File: config.mk
export PLATFORM = asap7
export DESIGN_NAME = schmidl_cox_rx_flat
export DESIGN_NICKNAME = d
export VERILOG_FILES = /design/src/rtl/schmidl_cox_rx_if.sv /design/src/rtl/schmidl_cox_rx.sv /design/src/flat_wrapper.sv
export SDC_FILE = /design/constraint.sdc
export NUM_CORES = 2
export LEC_CHECK = 0
export ABC_AREA = 1
export BUFFER_PORTS_ARGS = -buffer_cell BUFx2_ASAP7_75t_R
export CORE_MARGIN = 2
export CORE_UTILIZATION = 60
export CORNER = BC
export CTS_CLUSTER_SIZE = 12
export DETAILED_ROUTE_END_ITERATION = 7
export PLACE_DENSITY = 0.8
export SYNTH_ARGS = -nofsm -noshare
export SYNTH_HDL_FRONTEND = slang
export SYNTH_SLANG_ARGS = --single-unit
File: constraint.sdc
# times in ps, capacitances in fF
create_clock -name clk -period 670 [get_ports clk]
set_clock_uncertainty 5 [all_clocks]
set_input_delay 33.5 -clock clk [delete_from_list [all_inputs] [get_ports clk]]
set_output_delay 33.5 -clock clk [all_outputs]
set_load 1 [all_outputs]
File: src/rtl/schmidl_cox_rx_if.sv
// Sample-in / status-out bundle for the Schmidl-Cox preamble detector.
// Handshake: a sample transfers on every rising clk edge where i_valid is high.
// There is no ready; the detector accepts every sample. All outputs are registered
// state of the detector and change only on clk edges.
interface schmidl_cox_rx_if #(
    parameter int WIDTH = 10,
    parameter int ACC_W = 27
);
    logic                    i_valid;
    logic signed [WIDTH-1:0] i_data;
    logic                    o_detect;
    logic [7:0]              o_peak_offset;
    logic signed [ACC_W-1:0] o_metric_p;
    logic                    o_busy;
    logic [1:0]              o_dbg_state;   // 0 FILL, 1 SEARCH, 2 PLATEAU, 3 HOLDOFF

    modport master (
        output i_valid, i_data,
        input  o_detect, o_peak_offset, o_metric_p, o_busy, o_dbg_state
    );
    modport slave (
        input  i_valid, i_data,
        output o_detect, o_peak_offset, o_metric_p, o_busy, o_dbg_state
    );
endinterface

File: src/rtl/schmidl_cox_rx.sv
// Streaming Schmidl-Cox preamble detector.
// Stage 1: delay line shift + tap products, stage 2: sliding P/R accumulators,
// stage 3: threshold compare and plateau-tracking FSM. Detect rises 3 clk after
// the i_valid cycle of the sample that ends the plateau.
module schmidl_cox_rx #(
    parameter int WIDTH             = 10,
    parameter int PREAMBLE_HALF_LEN = 64,
    parameter int LOG2_L            = 6,
    parameter int THRESH_NUM        = 7,
    parameter int MIN_ENERGY        = 1024
) (
    input  logic            clk,
    input  logic            reset,
    schmidl_cox_rx_if.slave sc_if
);
    localparam int L      = PREAMBLE_HALF_LEN;
    localparam int DL_LEN = 2 * L;
    localparam int PW     = 2 * WIDTH;
    localparam int ACC_W  = 2 * WIDTH + LOG2_L + 1;
    localparam int CMP_W  = ACC_W + 4;
    localparam int CW     = LOG2_L + 1;

    localparam logic [1:0] S_FILL    = 2'd0;
    localparam logic [1:0] S_SEARCH  = 2'd1;
    localparam logic [1:0] S_PLATEAU = 2'd2;
    localparam logic [1:0] S_HOLDOFF = 2'd3;

    // FILL, PLATEAU and HOLDOFF all last at most 2L updates, so one counter serves all.
    localparam logic [CW-1:0]          CNT_LAST = CW'(DL_LEN - 1);
    localparam logic [CW-1:0]          CNT_ONE  = CW'(1);
    localparam logic [ACC_W-1:0]       MIN_E    = ACC_W'(MIN_ENERGY);
    localparam logic signed [CMP_W-1:0] THR     = CMP_W'(THRESH_NUM);

    function automatic logic signed [PW-1:0] sx(input logic signed [WIDTH-1:0] v);
        return {{WIDTH{v[WIDTH-1]}}, v};
    endfunction

    function automatic logic signed [ACC_W-1:0] acc_s(input logic signed [PW-1:0] v);
        return {{(ACC_W-PW){v[PW-1]}}, v};
    endfunction

    function automatic logic [ACC_W-1:0] acc_u(input logic [PW-1:0] v);
        return {{(ACC_W-PW){1'b0}}, v};
    endfunction

    // ---------------- stage 1: delay line and products ----------------
    logic signed [WIDTH-1:0] dl_q [DL_LEN];
    logic signed [WIDTH-1:0] tap_l, tap_2l;
    logic signed [PW-1:0]    p_new_d, p_old_d, p_new_q, p_old_q;
    logic [PW-1:0]           e_new_d, e_old_d, e_new_q, e_old_q;
    logic                    v1_q;

    // dl_q[k] holds x[n-1-k] while x[n] is on the input, so these are x[n-L] and x[n-2L].
    assign tap_l   = dl_q[L-1];
    assign tap_2l  = dl_q[DL_LEN-1];
    // The sample leaving the P window is rebuilt from the taps; no product history is kept.
    assign p_new_d = sx(sc_if.i_data) * sx(tap_l);
    assign p_old_d = sx(tap_l) * sx(tap_2l);
    assign e_new_d = $unsigned(sx(tap_l) * sx(tap_l));
    assign e_old_d = $unsigned(sx(tap_2l) * sx(tap_2l));

    // Shift the 2L-sample delay line on every valid sample.
    always_ff @(posedge clk) begin
        if (reset) begin
            for (int i = 0; i < DL_LEN; i++) dl_q[i] <= '0;
        end else if (sc_if.i_valid) begin
            dl_q[0] <= sc_if.i_data;
            for (int i = 1; i < DL_LEN; i++) dl_q[i] <= dl_q[i-1];
        end
    end

    // Register products and squares of the taps; v1_q marks a fresh set.
    always_ff @(posedge clk) begin
        if (reset) begin
            p_new_q <= '0;
            p_old_q <= '0;
            e_new_q <= '0;
            e_old_q <= '0;
            v1_q    <= 1'b0;
        end else begin
            v1_q <= sc_if.i_valid;
            if (sc_if.i_valid) begin
                p_new_q <= p_new_d;
                p_old_q <= p_old_d;
                e_new_q <= e_new_d;
                e_old_q <= e_old_d;
            end
        end
    end

    // ---------------- stage 2: sliding accumulators ----------------
    logic signed [ACC_W-1:0] p_q, p_d;
    logic [ACC_W-1:0]        r_q, r_d;
    logic                    v2_q;

    assign p_d = p_q + acc_s(p_new_q) - acc_s(p_old_q);
    assign r_d = r_q + acc_u(e_new_q) - acc_u(e_old_q);

    // Update P and R once per registered product set; v2_q tells stage 3 they moved.
    always_ff @(posedge clk) begin
        if (reset) begin
            p_q  <= '0;
            r_q  <= '0;
            v2_q <= 1'b0;
        end else begin
            v2_q <= v1_q;
            if (v1_q) begin
                p_q <= p_d;
                r_q <= r_d;
            end
        end
    end

    // ---------------- stage 3: compare and FSM ----------------
    logic signed [CMP_W-1:0] p_cmp, r_cmp;
    logic                    p_pos, r_gate, ratio_ok, hit;

    assign p_cmp    = {{(CMP_W-ACC_W){p_q[ACC_W-1]}}, p_q};
    assign r_cmp    = {{(CMP_W-ACC_W){1'b0}}, r_q};
    assign p_pos    = !p_q[ACC_W-1] && (p_q != '0);
    assign r_gate   = r_q > MIN_E;
    assign ratio_ok = (p_cmp <<< 3) >= (r_cmp * THR);
    assign hit      = p_pos && r_gate && ratio_ok;

    logic [1:0]              state_q, state_d;
    logic [CW-1:0]           cnt_q, cnt_d;
    logic signed [ACC_W-1:0] pk_val_q, pk_val_d;
    logic [7:0]              pk_cnt_q, pk_cnt_d, pk_cnt_inc;
    logic                    det_q, det_d;
    logic [7:0]              off_q, off_d;

    assign pk_cnt_inc = (pk_cnt_q == 8'hFF) ? 8'hFF : pk_cnt_q + 8'd1;

    // Next-state logic; everything holds unless stage 2 just produced a new P/R.
    always_comb begin
        state_d  = state_q;
        cnt_d    = cnt_q;
        pk_val_d = pk_val_q;
        pk_cnt_d = pk_cnt_q;
        det_d    = 1'b0;
        off_d    = off_q;
        if (v2_q) begin
            case (state_q)
                S_FILL: begin
                    if (cnt_q == CNT_LAST) begin
                        state_d = S_SEARCH;
                        cnt_d   = '0;
                    end else begin
                        cnt_d = cnt_q + CNT_ONE;
                    end
                end
                S_SEARCH: begin
                    if (hit) begin
                        state_d  = S_PLATEAU;
                        pk_val_d = p_q;
                        pk_cnt_d = '0;
                        cnt_d    = '0;
                    end
                end
                S_PLATEAU: begin
                    pk_cnt_d = pk_cnt_inc;
                    // Strictly greater: on a tie the earlier peak wins.
                    if (p_q > pk_val_q) begin
                        pk_val_d = p_q;
                        pk_cnt_d = '0;
                    end
                    if (!hit || cnt_q == CNT_LAST) begin
                        det_d   = 1'b1;
                        off_d   = pk_cnt_d;
                        state_d = S_HOLDOFF;
                        cnt_d   = '0;
                    end else begin
                        cnt_d = cnt_q + CNT_ONE;
                    end
                end
                default: begin
                    if (cnt_q == CNT_LAST) begin
                        state_d = S_SEARCH;
                        cnt_d   = '0;
                    end else begin
                        cnt_d = cnt_q + CNT_ONE;
                    end
                end
            endcase
        end
    end

    // FSM and output registers; reset drops any detect still in flight.
    always_ff @(posedge clk) begin
        if (reset) begin
            state_q  <= S_FILL;
            cnt_q    <= '0;
            pk_val_q <= '0;
            pk_cnt_q <= '0;
            det_q    <= 1'b0;
            off_q    <= '0;
        end else begin
            state_q  <= state_d;
            cnt_q    <= cnt_d;
            pk_val_q <= pk_val_d;
            pk_cnt_q <= pk_cnt_d;
            det_q    <= det_d;
            off_q    <= off_d;
        end
    end

    assign sc_if.o_detect      = det_q;
    assign sc_if.o_peak_offset = off_q;
    assign sc_if.o_metric_p    = p_q;
    assign sc_if.o_busy        = (state_q == S_PLATEAU) || (state_q == S_HOLDOFF);
    assign sc_if.o_dbg_state   = state_q;

endmodule

File: src/flat_wrapper.sv
// flat-port wrapper written by rule: the top's interface ports become plain ports
module schmidl_cox_rx_flat 
#(
    parameter int WIDTH             = 10,
    parameter int PREAMBLE_HALF_LEN = 64,
    parameter int LOG2_L            = 6,
    parameter int THRESH_NUM        = 7,
    parameter int MIN_ENERGY        = 1024
)
  (clk, reset, sc_if_i_valid, sc_if_i_data, sc_if_o_detect, sc_if_o_peak_offset, sc_if_o_metric_p, sc_if_o_busy, sc_if_o_dbg_state);
  schmidl_cox_rx_if #(.WIDTH(WIDTH)) sc_if_i ();
  input  logic clk;
  input  logic reset;
  input wire logic [$bits(sc_if_i.i_valid)-1:0] sc_if_i_valid;
  input wire logic [$bits(sc_if_i.i_data)-1:0] sc_if_i_data;
  output wire logic [$bits(sc_if_i.o_detect)-1:0] sc_if_o_detect;
  output wire logic [$bits(sc_if_i.o_peak_offset)-1:0] sc_if_o_peak_offset;
  output wire logic [$bits(sc_if_i.o_metric_p)-1:0] sc_if_o_metric_p;
  output wire logic [$bits(sc_if_i.o_busy)-1:0] sc_if_o_busy;
  output wire logic [$bits(sc_if_i.o_dbg_state)-1:0] sc_if_o_dbg_state;
  assign sc_if_i.i_valid = sc_if_i_valid;
  assign sc_if_i.i_data = sc_if_i_data;
  assign sc_if_o_detect = sc_if_i.o_detect;
  assign sc_if_o_peak_offset = sc_if_i.o_peak_offset;
  assign sc_if_o_metric_p = sc_if_i.o_metric_p;
  assign sc_if_o_busy = sc_if_i.o_busy;
  assign sc_if_o_dbg_state = sc_if_i.o_dbg_state;
  schmidl_cox_rx #(.WIDTH(WIDTH), .PREAMBLE_HALF_LEN(PREAMBLE_HALF_LEN), .LOG2_L(LOG2_L), .THRESH_NUM(THRESH_NUM), .MIN_ENERGY(MIN_ENERGY)) u_core (.clk(clk), .reset(reset), .sc_if(sc_if_i));
endmodule
File: asap7_excerpts/config.mk
# Some lines of asap7/config.mk
# The design's config.mk overrides what is set with ?=.
export DONT_USE_CELLS          = *x1p*_ASAP7* *xp*_ASAP7*
export DONT_USE_CELLS          += SDF* ICG*
export IO_PLACER_H             ?= M4
export IO_PLACER_V             ?= M5
export MIN_ROUTING_LAYER       ?= M2
export MIN_CLK_ROUTING_LAYER   ?= M4
export MAX_ROUTING_LAYER       ?= M7
File: asap7_excerpts/tech.lef
# Some lines of asap7/lef/asap7_tech_1x_201209.lef
LAYER M1
  TYPE ROUTING ;
  DIRECTION VERTICAL ;
  PITCH 0.036 ;
  WIDTH 0.018 ;
END M1
LAYER M2
  TYPE ROUTING ;
  DIRECTION HORIZONTAL ;
  WIDTH 0.018 ;
  PITCH 0.045 0.036 ;
END M2
LAYER M3
  TYPE ROUTING ;
  DIRECTION VERTICAL ;
  PITCH 0.036 ;
  WIDTH 0.018 ;
END M3
LAYER M4
  TYPE ROUTING ;
  DIRECTION HORIZONTAL ;
  PITCH 0.048 ;
  WIDTH 0.024 ;
END M4
LAYER M5
  TYPE ROUTING ;
  DIRECTION VERTICAL ;
  PITCH 0.048 ;
  WIDTH 0.024 ;
END M5
LAYER M6
  TYPE ROUTING ;
  DIRECTION HORIZONTAL ;
  PITCH 0.064 ;
  WIDTH 0.032 ;
END M6
LAYER M7
  TYPE ROUTING ;
  DIRECTION VERTICAL ;
  PITCH 0.064 ;
  WIDTH 0.032 ;
  TYPE ROUTING ;
  DIRECTION VERTICAL ;
END M7
# Some lines of asap7/lef/asap7sc7p5t_28_R_1x_220121a.lef
SITE asap7sc7p5t
  CLASS CORE ;
  SIZE 0.054 BY 0.270 ;
END asap7sc7p5t
File: asap7_excerpts/setRC.tcl
# Some lines of asap7/setRC.tcl
# kohm/um and fF/um, for estimates until the routed wires are extracted.
set_layer_rc -layer M2 -resistance 4.62311E-02 -capacitance 1.84542E-01
set_layer_rc -layer M3 -resistance 3.63251E-02 -capacitance 1.53955E-01
set_layer_rc -layer M4 -resistance 2.03083E-02 -capacitance 1.89434E-01
set_layer_rc -layer M5 -resistance 1.93005E-02 -capacitance 1.71593E-01
set_layer_rc -layer M6 -resistance 1.18619E-02 -capacitance 1.76146E-01
set_layer_rc -layer M7 -resistance 1.25311E-02 -capacitance 1.47030E-01
set_wire_rc -signal -resistance 3.23151E-02 -capacitance 1.73323E-01
set_wire_rc -clock -resistance 5.13971E-02 -capacitance 1.44549E-01
File: asap7_excerpts/cells.lib
/* An excerpt, not the whole library; the values are those that the flow read. Cells: for some kinds
   of gate, the type with the most instances after synthesis. Some cells of the worst setup path
   after synthesis are included. Delay tables are given for some arcs of that path, cut to the rows
   and columns near its slews and loads. Of an arc's conditions, only those that set its delay on
   the path are kept. Further tables are examples, with their first few index points only. All files
   have the units and conditions of the first. Everything else is left out. */
/* asap7/lib/NLDM/asap7sc7p5t_AO_RVT_FF_nldm_211120.lib.gz */
library (asap7sc7p5t_AO_RVT_FF_nldm_211120) {
  delay_model : table_lookup;
  capacitive_load_unit (1,ff);
  leakage_power_unit : "1pW";
  time_unit : "1ps";
  voltage_unit : "1V";
  nom_temperature : 0;
  nom_voltage : 0.77;
  operating_conditions (PVT_0P77V_0C) {
    process : 1;
    temperature : 0;
    voltage : 0.77;
  }
  lu_table_template (delay_template_7x7_x1) {
    variable_1 : input_net_transition;
    variable_2 : total_output_net_capacitance;
  }
  cell (AO22x1_ASAP7_75t_R) {
    area : 0.13122;
    leakage_power () {
      value : 71.8776;
    }
    pin (Y) {
      direction : output;
      function : "(A1 * A2) + (B1 * B2)";
    }
    pin (A1) {
      direction : input;
      capacitance : 0.415121;
    }
    pin (A2) {
      direction : input;
      capacitance : 0.451093;
    }
    pin (B1) {
      direction : input;
      capacitance : 0.439486;
    }
    pin (B2) {
      direction : input;
      capacitance : 0.466129;
    }
  }
  cell (AOI21x1_ASAP7_75t_R) {
    area : 0.11664;
    pin (Y) {
      direction : output;
      function : "(!A1 * !B) + (!A2 * !B)";
      timing () {
        related_pin : "B";
        timing_sense : negative_unate;
        timing_type : combinational;
        when : "(A1 * !A2)";
        cell_fall (delay_template_7x7_x1) {
          index_1 ("5, 10, 20");
          index_2 ("0.36, 0.72");
          values ( \
            "4.49521, 5.20291", \
            "5.55736, 6.48864", \
            "6.92996, 8.177" \
          );
        }
      }
    }
    pin (A1) {
      direction : input;
      capacitance : 1.23979;
    }
    pin (A2) {
      direction : input;
      capacitance : 1.08977;
    }
    pin (B) {
      direction : input;
      capacitance : 1.24162;
    }
  }
}
/* asap7/lib/NLDM/asap7sc7p5t_INVBUF_RVT_FF_nldm_220122.lib.gz */
library (asap7sc7p5t_INVBUF_RVT_FF_nldm_211120) {
  lu_table_template (delay_template_7x7_x1) {
    variable_1 : input_net_transition;
    variable_2 : total_output_net_capacitance;
  }
  cell (INVx1_ASAP7_75t_R) {
    area : 0.04374;
    leakage_power () {
      value : 32.6162;
    }
    pin (Y) {
      direction : output;
      function : "!A";
      timing () {
        related_pin : "A";
        timing_sense : negative_unate;
        timing_type : combinational;
        cell_fall (delay_template_7x7_x1) {
          index_1 ("10, 20, 40");
          index_2 ("0.72, 1.44");
          values ( \
            "5.91043, 7.93671", \
            "7.4414, 10.1602", \
            "9.35102, 13.0167" \
          );
        }
      }
    }
    pin (A) {
      direction : input;
      capacitance : 0.683716;
    }
  }
}
/* asap7/lib/NLDM/asap7sc7p5t_SIMPLE_RVT_FF_nldm_211120.lib.gz */
library (asap7sc7p5t_SIMPLE_RVT_FF_nldm_250407) {
  lu_table_template (delay_template_7x7) {
    variable_1 : input_net_transition;
    variable_2 : total_output_net_capacitance;
  }
  cell (AND3x1_ASAP7_75t_R) {
    area : 0.08748;
    pin (Y) {
      direction : output;
      function : "(A * B * C)";
      timing () {
        related_pin : "A";
        timing_sense : positive_unate;
        timing_type : combinational;
        cell_rise (delay_template_7x7) {
          index_1 ("10, 20, 40");
          index_2 ("0.72, 1.44, 2.88");
          values ( \
            "17.3127, 19.9042, 24.3472", \
            "19.8466, 22.4517, 26.9087", \
            "23.2598, 25.891, 30.4629" \
          );
        }
      }
    }
    pin (A) {
      direction : input;
      capacitance : 0.653322;
    }
    pin (B) {
      direction : input;
      capacitance : 0.612447;
    }
    pin (C) {
      direction : input;
      capacitance : 0.645417;
    }
  }
  cell (FAx1_ASAP7_75t_R) {
    area : 0.20412;
    pin (CON) {
      direction : output;
      function : "(!A * !B) + (!A * !CI) + (!B * !CI)";
    }
    pin (SN) {
      direction : output;
      function : "(A * B * !CI) + (A * !B * CI) + (!A * B * CI) + (!A * !B * !CI)";
      timing () {
        related_pin : "CON";
        timing_sense : negative_unate;
        timing_type : combinational_fall;
        when : "(A * B * !CI)";
        cell_fall (delay_template_7x7) {
          index_1 ("10, 20, 40");
          index_2 ("0.72, 1.44, 2.88");
          values ( \
            "8.70379, 11.0591, 15.6481", \
            "10.9948, 13.9784, 18.8342", \
            "13.8285, 17.8343, 24.2401" \
          );
        }
      }
    }
    pin (A) {
      direction : input;
      capacitance : 2.04328;
    }
    pin (B) {
      direction : input;
      capacitance : 2.24198;
    }
    pin (CI) {
      direction : input;
      capacitance : 1.65129;
    }
  }
  cell (NAND2x1_ASAP7_75t_R) {
    area : 0.08748;
    pin (Y) {
      direction : output;
      function : "(!A) + (!B)";
      timing () {
        related_pin : "A";
        timing_sense : negative_unate;
        timing_type : combinational;
        cell_rise (delay_template_7x7) {
          index_1 ("10, 20");
          index_2 ("0.72, 1.44, 2.88");
          values ( \
            "9.39398, 11.4082, 15.3268", \
            "12.2943, 14.6909, 18.764" \
          );
        }
      }
    }
    pin (A) {
      direction : input;
      capacitance : 1.07898;
    }
    pin (B) {
      direction : input;
      capacitance : 1.08055;
    }
  }
  cell (NOR2x1_ASAP7_75t_R) {
    area : 0.08748;
    cell_leakage_power : 45.8729;
    leakage_power () {
      value : 45.8729;
    }
    pin (Y) {
      direction : output;
      function : "(!A * !B)";
    }
    pin (A) {
      direction : input;
      capacitance : 1.08944;
    }
    pin (B) {
      direction : input;
      capacitance : 1.10419;
    }
  }
  cell (OR2x2_ASAP7_75t_R) {
    area : 0.08748;
    pin (Y) {
      direction : output;
      function : "(A) + (B)";
      timing () {
        related_pin : "B";
        timing_sense : positive_unate;
        timing_type : combinational;
        cell_rise (delay_template_7x7) {
          index_1 ("10, 20");
          index_2 ("1.44, 2.88");
          values ( \
            "15.043, 17.3886", \
            "17.8193, 20.1622" \
          );
        }
      }
    }
    pin (A) {
      direction : input;
      capacitance : 0.574119;
    }
    pin (B) {
      direction : input;
      capacitance : 0.572042;
    }
  }
}
/* asap7/lib/NLDM/asap7sc7p5t_SEQ_RVT_FF_nldm_220123.lib */
library (asap7sc7p5t_SEQ_RVT_FF_nldm_220123) {
  lu_table_template (delay_template_7x7) {
    variable_1 : input_net_transition;
    variable_2 : total_output_net_capacitance;
  }
  power_lut_template (passive_power_template_7x1) {
    variable_1 : input_transition_time;
  }
  cell (DFFHQNx1_ASAP7_75t_R) {
    area : 0.2916;
    leakage_power () {
      value : 150.698;
    }
    pin (QN) {
      direction : output;
      function : "IQN";
      timing () {
        related_pin : "CLK";
        timing_sense : non_unate;
        timing_type : rising_edge;
        cell_rise (delay_template_7x7) {
          index_1 ("5, 10");
          index_2 ("1.44, 2.88, 5.76");
          values ( \
            "37.0862, 42.5329, 51.6495", \
            "38.6193, 44.0722, 53.2093" \
          );
        }
      }
    }
    pin (CLK) {
      direction : input;
      capacitance : 0.52201;
      internal_power () {
        when : "(!D * !QN)";
        fall_power (passive_power_template_7x1) {
          index_1 ("5, 10, 20");
          values ( \
            "0.729938, 0.724046, 0.718802" \
          );
        }
      }
    }
    pin (D) {
      direction : input;
      capacitance : 0.62135;
    }
    ff (IQN,IQNN) {
      clocked_on : "CLK";
      next_state : "!D";
    }
  }
}
# ---- Word level (Yosys, flattened, before mapping)
# Memories as Yosys holds them, arrays and structs flattened.
# Index checks and enable logic that the tools add are counted.
dict set report totals {
  reg_bits 189
  ramBits 1280
  input_bits 13
  out_inout_bits 39
  wordCells 332
  n_memories 1
}
dict set report classes {
  add_sub_neg 6
  n_mul 5
  order_cmp 3
  n_eq_ne 8
  muxes 149
  bitwise 130
  n_reduce_logical 16
}
# name words word_bits read_ports rd_ports_with_merged_regs write_ports line
set mem_list {}
lappend mem_list {u_core.dl_q 128 10 128 0 128 schmidl_cox_rx.sv:47} ;# logic signed [WIDTH-1:0] dl_q [DL_LEN];
# operator count
set ops {}
lappend ops {{10-bit two-way mux} 128}
lappend ops {{1-bit bitwise OR} 128}
lappend ops {{10-bit by 10-bit multiplier with 20-bit output} 4}
lappend ops {{27-bit by 20-bit adder with 27-bit output} 2}
lappend ops {{27-bit two-way mux} 2}
lappend ops {{27-bit one-hot mux with 2 select lines} 1}
lappend ops {{27-bit by 20-bit subtractor with 27-bit output} 2}
lappend ops {{30-bit by 31-bit >= comparator with 1-bit output} 1}
lappend ops {{27-bit by 3-bit multiplier with 30-bit output (second input constant)} 1}
lappend ops {{27-bit by 11-bit > comparator with 1-bit output (second input constant)} 1}
lappend ops {{27-bit > comparator} 1}
lappend ops {{27-bit nonzero test} 1}
lappend ops {{8-bit two-way mux} 3}
lappend ops {{7-bit two-way mux} 3}
lappend ops {{8-bit one-hot mux with 2 select lines} 1}
lappend ops {{7-bit one-hot mux with 2 select lines} 1}
lappend ops {{8-bit by 1-bit adder with 8-bit output (second input constant)} 1}
lappend ops {{8-bit equality test (second input constant)} 1}
lappend ops {{4-bit AND reduction} 2}
lappend ops {{7-bit by 1-bit adder with 7-bit output (second input constant)} 1}
lappend ops {{7-bit equality test (second input constant)} 1}
lappend ops {{1-bit two-way mux} 6}
lappend ops {{2-bit two-way mux} 3}
lappend ops {{2-bit by 1-bit inequality test with 1-bit output (second input constant)} 3}
lappend ops {{12 further kinds} 19}

# ---- Longest topological paths before layout
dict set report depth {
  depth_word 8
  mapped_depth 33
  ltp_nobuf 31
}

# ---- Worst setup path after synthesis
# No wires, ideal clock.
dict set report synth_path {
  path_type {reg2reg}
  startpoint {mem u_core.dl_q[127][4] (netlist: u_core.dl_q[3][314])}
  endpoint {reg u_core.e_old_q[17]}
  setup_ps 15.4
  arrival_ps 608.8
  required_time_ps 649.6
  slack_ps 40.8
  stages_incl_launch_ff 32
  n_path_buf 2
  synth_period_minus_slack_ps 629.2
  cell_sequence {DFFHQNx1 > BUFx2 > BUFx2 > NOR2x1 > FAx1 > INVx1 > FAx1 > INVx1 > XOR2x2 > FAx1 > INVx1 > FAx1 > INVx1 > FAx1 > INVx1 > FAx1 > INVx1 > FAx1 > INVx1 > FAx1 > INVx1 > NAND2x1 > AND3x1 > AOI21x1 > INVx1 > NOR2x1 > INVx1 > AO22x1 > OR2x2 > AO22x1 > OR2x2 > AO32x1}
}
# element line
set synth_rtl {}
lappend synth_rtl {{from (decl)} schmidl_cox_rx.sv:47}
lappend synth_rtl {{to (signal assigned)} schmidl_cox_rx.sv:86} ;# e_old_q <= e_old_d;
lappend synth_rtl {{to (decl)} schmidl_cox_rx.sv:50} ;# logic [PW-1:0] e_new_d, e_old_d, e_new_q, e_old_q;

# ---- The excerpt's cells in the synthesized netlist
# cell_type count area_um2
set synth_cells_by_type {}
lappend synth_cells_by_type {INVx1 2033 88.923}
lappend synth_cells_by_type {DFFHQNx1 1465 427.194}
lappend synth_cells_by_type {AO22x1 1301 170.717}
lappend synth_cells_by_type {NOR2x1 502 43.915}
lappend synth_cells_by_type {FAx1 339 69.197}
lappend synth_cells_by_type {NAND2x1 228 19.945}
lappend synth_cells_by_type {AOI21x1 147 17.146}
lappend synth_cells_by_type {AND3x1 50 4.374}
lappend synth_cells_by_type {OR2x2 38 3.324}
lappend synth_cells_by_type {{types not in the excerpt (32)} 1717 188.446}
lappend synth_cells_by_type {total 7820 1033.183}

# ---- Worst setup path after synthesis, arc by arc
# No wires, ideal clock.
dict set report synth_launch {
  path_type {reg2reg}
  launch_clock_arrival_ps 0.0
}
# cell_type pins edge_in_out input_transition_ps fanout load_fF cell_delay_ps
set synth_path_arcs {}
lappend synth_path_arcs {DFFHQNx1 {CLK to QN} {rise to rise} 0.0 3 2.36 39.0}
lappend synth_path_arcs {BUFx2 {A to Y} {rise to rise} 22.9 10 10.06 29.8}
lappend synth_path_arcs {BUFx2 {A to Y} {rise to rise} 32.7 10 10.96 33.0}
lappend synth_path_arcs {NOR2x1 {B to Y} {rise to fall} 35.5 2 3.30 20.2}
lappend synth_path_arcs {FAx1 {B to CON} {fall to rise} 26.0 2 1.92 27.5}
lappend synth_path_arcs {FAx1 {CON to SN} {rise to fall} 39.2 1 0.68 13.5}
lappend synth_path_arcs {INVx1 {A to Y} {fall to rise} 21.4 3 3.70 18.6}
lappend synth_path_arcs {FAx1 {A to SN} {rise to fall} 26.1 1 0.68 31.3}
lappend synth_path_arcs {INVx1 {A to Y} {fall to rise} 22.0 2 1.66 12.6}
lappend synth_path_arcs {XOR2x2 {B to Y} {rise to rise} 15.5 1 2.24 28.5}
lappend synth_path_arcs {FAx1 {B to SN} {rise to fall} 11.4 1 0.68 27.3}
lappend synth_path_arcs {INVx1 {A to Y} {fall to rise} 20.2 1 1.65 12.2}
lappend synth_path_arcs {{[9 not listed]} -- -- -- -- -- --}
lappend synth_path_arcs {INVx1 {A to Y} {rise to fall} 36.8 1 1.05 10.6}
lappend synth_path_arcs {NAND2x1 {A to Y} {fall to rise} 13.2 2 1.12 11.5}
lappend synth_path_arcs {AND3x1 {A to Y} {rise to rise} 13.2 1 1.24 20.0}
lappend synth_path_arcs {AOI21x1 {B to Y} {rise to fall} 12.2 1 0.68 6.8}
lappend synth_path_arcs {INVx1 {A to Y} {fall to rise} 18.0 2 2.18 13.3}
lappend synth_path_arcs {NOR2x1 {B to Y} {rise to fall} 17.3 1 0.68 8.2}
lappend synth_path_arcs {INVx1 {A to Y} {fall to rise} 9.1 2 0.91 6.9}
lappend synth_path_arcs {AO22x1 {B1 to Y} {rise to rise} 8.3 2 1.65 18.8}
lappend synth_path_arcs {OR2x2 {B to Y} {rise to rise} 15.1 2 0.91 15.6}
lappend synth_path_arcs {AO22x1 {B1 to Y} {rise to rise} 6.4 2 1.65 18.4}
lappend synth_path_arcs {OR2x2 {B to Y} {rise to rise} 15.1 1 0.47 14.9}
lappend synth_path_arcs {AO32x1 {A2 to Y} {rise to rise} 5.4 1 0.62 16.6}
dict set report synth_path_end {
  arrival_ps 608.8
  required_time_ps 649.6
  slack_ps 40.8
}

==> flow_summary_export.csv <==
group,metric,value,unit
run_status,status,"complete, but fails checks",
run_status,violations,"slew limit",
final_layout,nets,8113,
routing,drt_first_pass_iters,4,
synthesis,synthTopCellsByArea,"DFFHQNx1 (41%), AO22x1 (17%), INVx1 (8.6%)",
floorplan,fp.dieW,45.5,um
critical_path,worst_path_largest_cell_delay,59,ps
synthesis,syn_nets,8172,
routing,avgRoutedWirePerCell,2.10,um
synthesis,synth-simple-area-share,9.90,%
floorplan,core,1710,um^2
timing,tightest_slew,347,ps
place,dp_slack,22.2,ps
floorplan,row_count,153,
clock_network,ctsResizeCount,0,
routing,drt-m2-wl,6850,um
synthesis,ys.flop_type,"DFFHQNx1",
final_layout,multi_input_area,486,um^2
clock_network,htreeDepth,4,
routing,via_count,61400,
place,dpl.hpwl,12000,um
run,maxCapViolations,0,
critical_path,path_max_fanout,14,
routing,remaining_drc_errors,0,
critical_path,path_class,"reg -> reg",
timing,report.final.slew_viol_count,75,
critical_path,rrSetupSlack,23,ps
critical_path,cp-end-kind,"flop",
place,dp_cells,7946,
clock_network,numCtsBuffers,140,
final_layout,fill_cells,7913,
routing,wl_m4,1710,um
global_route,grt-ovfl-total,0,
routing,via_per_inst,7.52,
routing,antenna_left,0,
floorplan,start_util,60.4,%
critical_path,crit_path_start,"u_core.dl_q[3][315]",
timing,fin_setup_tns,0,ps
critical_path,crit_path_end,"u_core.p_old_q[19]",
timing,fmax,1.54,GHz
synthesis,ys_seq_area_share,41.3,%
synthesis,synth_compound_area_share,24.4,%
timing,min_period_over_period,96.6,%
synthesis,synth_largest_area_cell,"DFFHQNx1",
timing,fin_hold_ws,10.3,ps
floorplan,die_h,45.5,um
synthesis,synth_cell_types,41,
clock_network,clkSlewWorstSetupHoldPaths,10,ps
timing,final.min_clock_period,647,ps
timing,hold_viol,0,
hold_path,min-delay-path-class,"in -> reg",
synthesis,yosys.area.top_type_share,41.3,%
synthesis,syn_inst,7820,
timing,maxSlewHeadroom,-8.40,%
clock_network,clock_latency,99,ps
final_layout,layout-drive-gt1-share,15.6,%
routing,drt-initial-drc-count,1934,
synthesis,yosysWarnings,1,
timing,setup_viol,0,
critical_path,slowest_stage,"FAx1",
critical_path,critical_path_arrival,715,ps
synthesis,yosys_register_bits,1465,
synthesis,synth_xor_area_share,5.54,%
clock_network,clockRootBuffer,"BUFx8",
critical_path,cp.required,738,ps
power_and_ir_drop,peakVddDrop,3.85,mV
global_route,grt_pass1_vias,57500,
timing,setup_ws,22.7,ps
place,io_buffers,51,
power_and_ir_drop,p_leak,686,nW
global_route,track_usage,9.90,%
critical_path,cp-start-kind,"flop",
timing,rsz0062_at_grt,"no",
clock_network,cts_tree,"built",
final_layout,regArea,427,um^2
floorplan,ios,52,
clock_network,clockBufferDepth,3,
final_layout,area_growth,5.02,%
synthesis,synth_adder_area_share,7.15,%
synthesis,postSynth.asyncResetShare,0,%
synthesis,post_synth.cell_area_avg,0.132,um^2
power_and_ir_drop,powerDensity,7080,nW/um^2
floorplan,fp.dieArea,2070,um^2
global_route,grt_pass1_wl,28000,um
final_layout,num_antenna_cells,0,
place,gp_congestion,0.600,
clock_network,cts_sinks,1465,
synthesis,synth_comb_area_leader,"compound AO/OA/AOI/OAI gates",
synthesis,synth_area,1030,um^2
final_layout,instances_no_fill,8160,
critical_path,r2r_end,"u_core.p_old_q[19]",
power_and_ir_drop,fin_total_pwr,7.68,mW
routing,m3_length,8270,um
routing,wirelength,17100,um
global_route,grt_max_degree,212,
critical_path,timing.rr.start,"u_core.dl_q[3][315]",
critical_path,r2r_cells,28,
[timing repair]
item | in CTS | in global routing
setup endpoints to repair | 0 | 2
setup buffers | 0 | 2
hold buffers | 52 | 0
hold endpoints to repair | 42 | 0
[power by group]
part           leakage (nW)  switching, mW  total [mW]  internal [mW]
clock                  50.1           1.38        3.35           1.97
sequential              242         0.0335        3.38           3.34
combinational           395          0.550       0.954          0.403
total                   686           1.97        7.68           5.71
[registers in the layout (all words and copies together) (netlist names), 8 cells and up]
register / count
u_core.dl_q: 1280
u_core.pk_cnt_q: 8
u_core.pk_val_q: 27
u_core.r_q: 27
u_core.p_new_q: 20
u_core.sc_if.o_metric_p: 27
u_core.sc_if.o_peak_offset: 8
u_core.p_old_q: 20
u_core.e_old_q: 18
u_core.e_new_q: 18
[metal layers]
layer / vias up / GRT usage (%) / share of wire (%)
M7: - / 0 / 0
M1: 24000 / - / -
M2: 34300 / 24.9 / 40
M5: 2 / 1.54 / 1.8
M4: 315 / 2.48 / 10
M3: 2707 / 19.5 / 48
M6: 0 / 0 / 0
[per-stage QoR]
stage	cell area (um^2)	utilization, %
floorplan	1030	-
global placement	1030	60.1
detailed placement	1030	60.1
CTS	1080	63.4
global route	1090	63.4
finish	1090	63.4
[synthesized netlist by cell type, types with 21 or more instances]
library cell,number
NAND3x1,21
AO21x1,181
BUFx2,413
NOR2x1,502
XNOR2x2,69
AND3x1,50
NAND2x1,228
OA21x2,127
OAI22x1,29
AOI21x1,147
DFFHQNx1,1465
NOR2x2,24
AO32x1,95
MAJx2,36
XOR2x2,286
INVx1,2033
AND2x2,222
AO22x1,1301
OR2x2,38
FAx1,339
OAI21x1,132
[worst max-delay path, delay by kind of cell, from the launching register on]
family                   cells  cell delay (ps)
AO/OA/AOI/OAI                6               83
XOR/XNOR                     1               25
adder cells (fa/ha/maj)      4              198
buffers and inverters        6               95
flip-flops                   1               57
AND/OR/NAND/NOR             11              159
[layout by cell type (no fill, tap or decap), types with 50 or more instances in the layout]
| master | instances |
|---|---|
| FAx1 | 339 |
| AO21x1 | 181 |
| BUFx16f | 141 |
| AO22x1 | 1301 |
| INVx1 | 2032 |
| AND3x1 | 50 |
| OAI21x1 | 132 |
| AO32x1 | 95 |
| AOI21x1 | 147 |
| BUFx2 | 104 |
| DFFHQNx1 | 1465 |
| XOR2x2 | 286 |
| NAND2x1 | 228 |
| AND2x2 | 221 |
| OA21x2 | 127 |
| XNOR2x2 | 69 |
| BUFx3 | 97 |
| NOR2x1 | 501 |
[worst min-delay path by stage]
stage	startpoint	endpoint	cells after the start
floorplan	u_core.p_old_q[19]	u_core.p_old_q[19]	1
global placement	u_core.e_old_q[6]	u_core.e_old_q[6]	1
detailed placement	u_core.p_old_q[4]	u_core.p_old_q[4]	1
CTS	sc_if_i_data[8]	u_core.dl_q[0][8]	6
global route	sc_if_i_valid	u_core.e_new_q[0]	5
finish	sc_if_i_valid	u_core.e_new_q[0]	5
[layout make-up]
| cell class | instances | share of cell area, % |
|---|---|---|
| flip-flops and latches | 1465 | 39.4 |
| multi-input cells | 3896 | 44.8 |
| repair buffers | 222 | 1.80 |
| clock inverters | 16 | 0.664 |
| well taps | 383 | 1.03 |
| clock buffers | 142 | 4.15 |
| inverters | 2036 | 8.22 |
[logic make-up (layout without fill, tap and decap cells)]
kind of cell | after synthesis | count (layout)
AOI/OAI and AO/OA | 2045 | 2045
and+or+nand+nor | 1119 | 1119
xor gates and xnor gates | 357 | 357
buffers and inverters | 2459 | 2416
adders and majority gates | 375 | 375
DFF | 1465 | 1465
No activity file was read; power rests on OpenSTA's default activity.
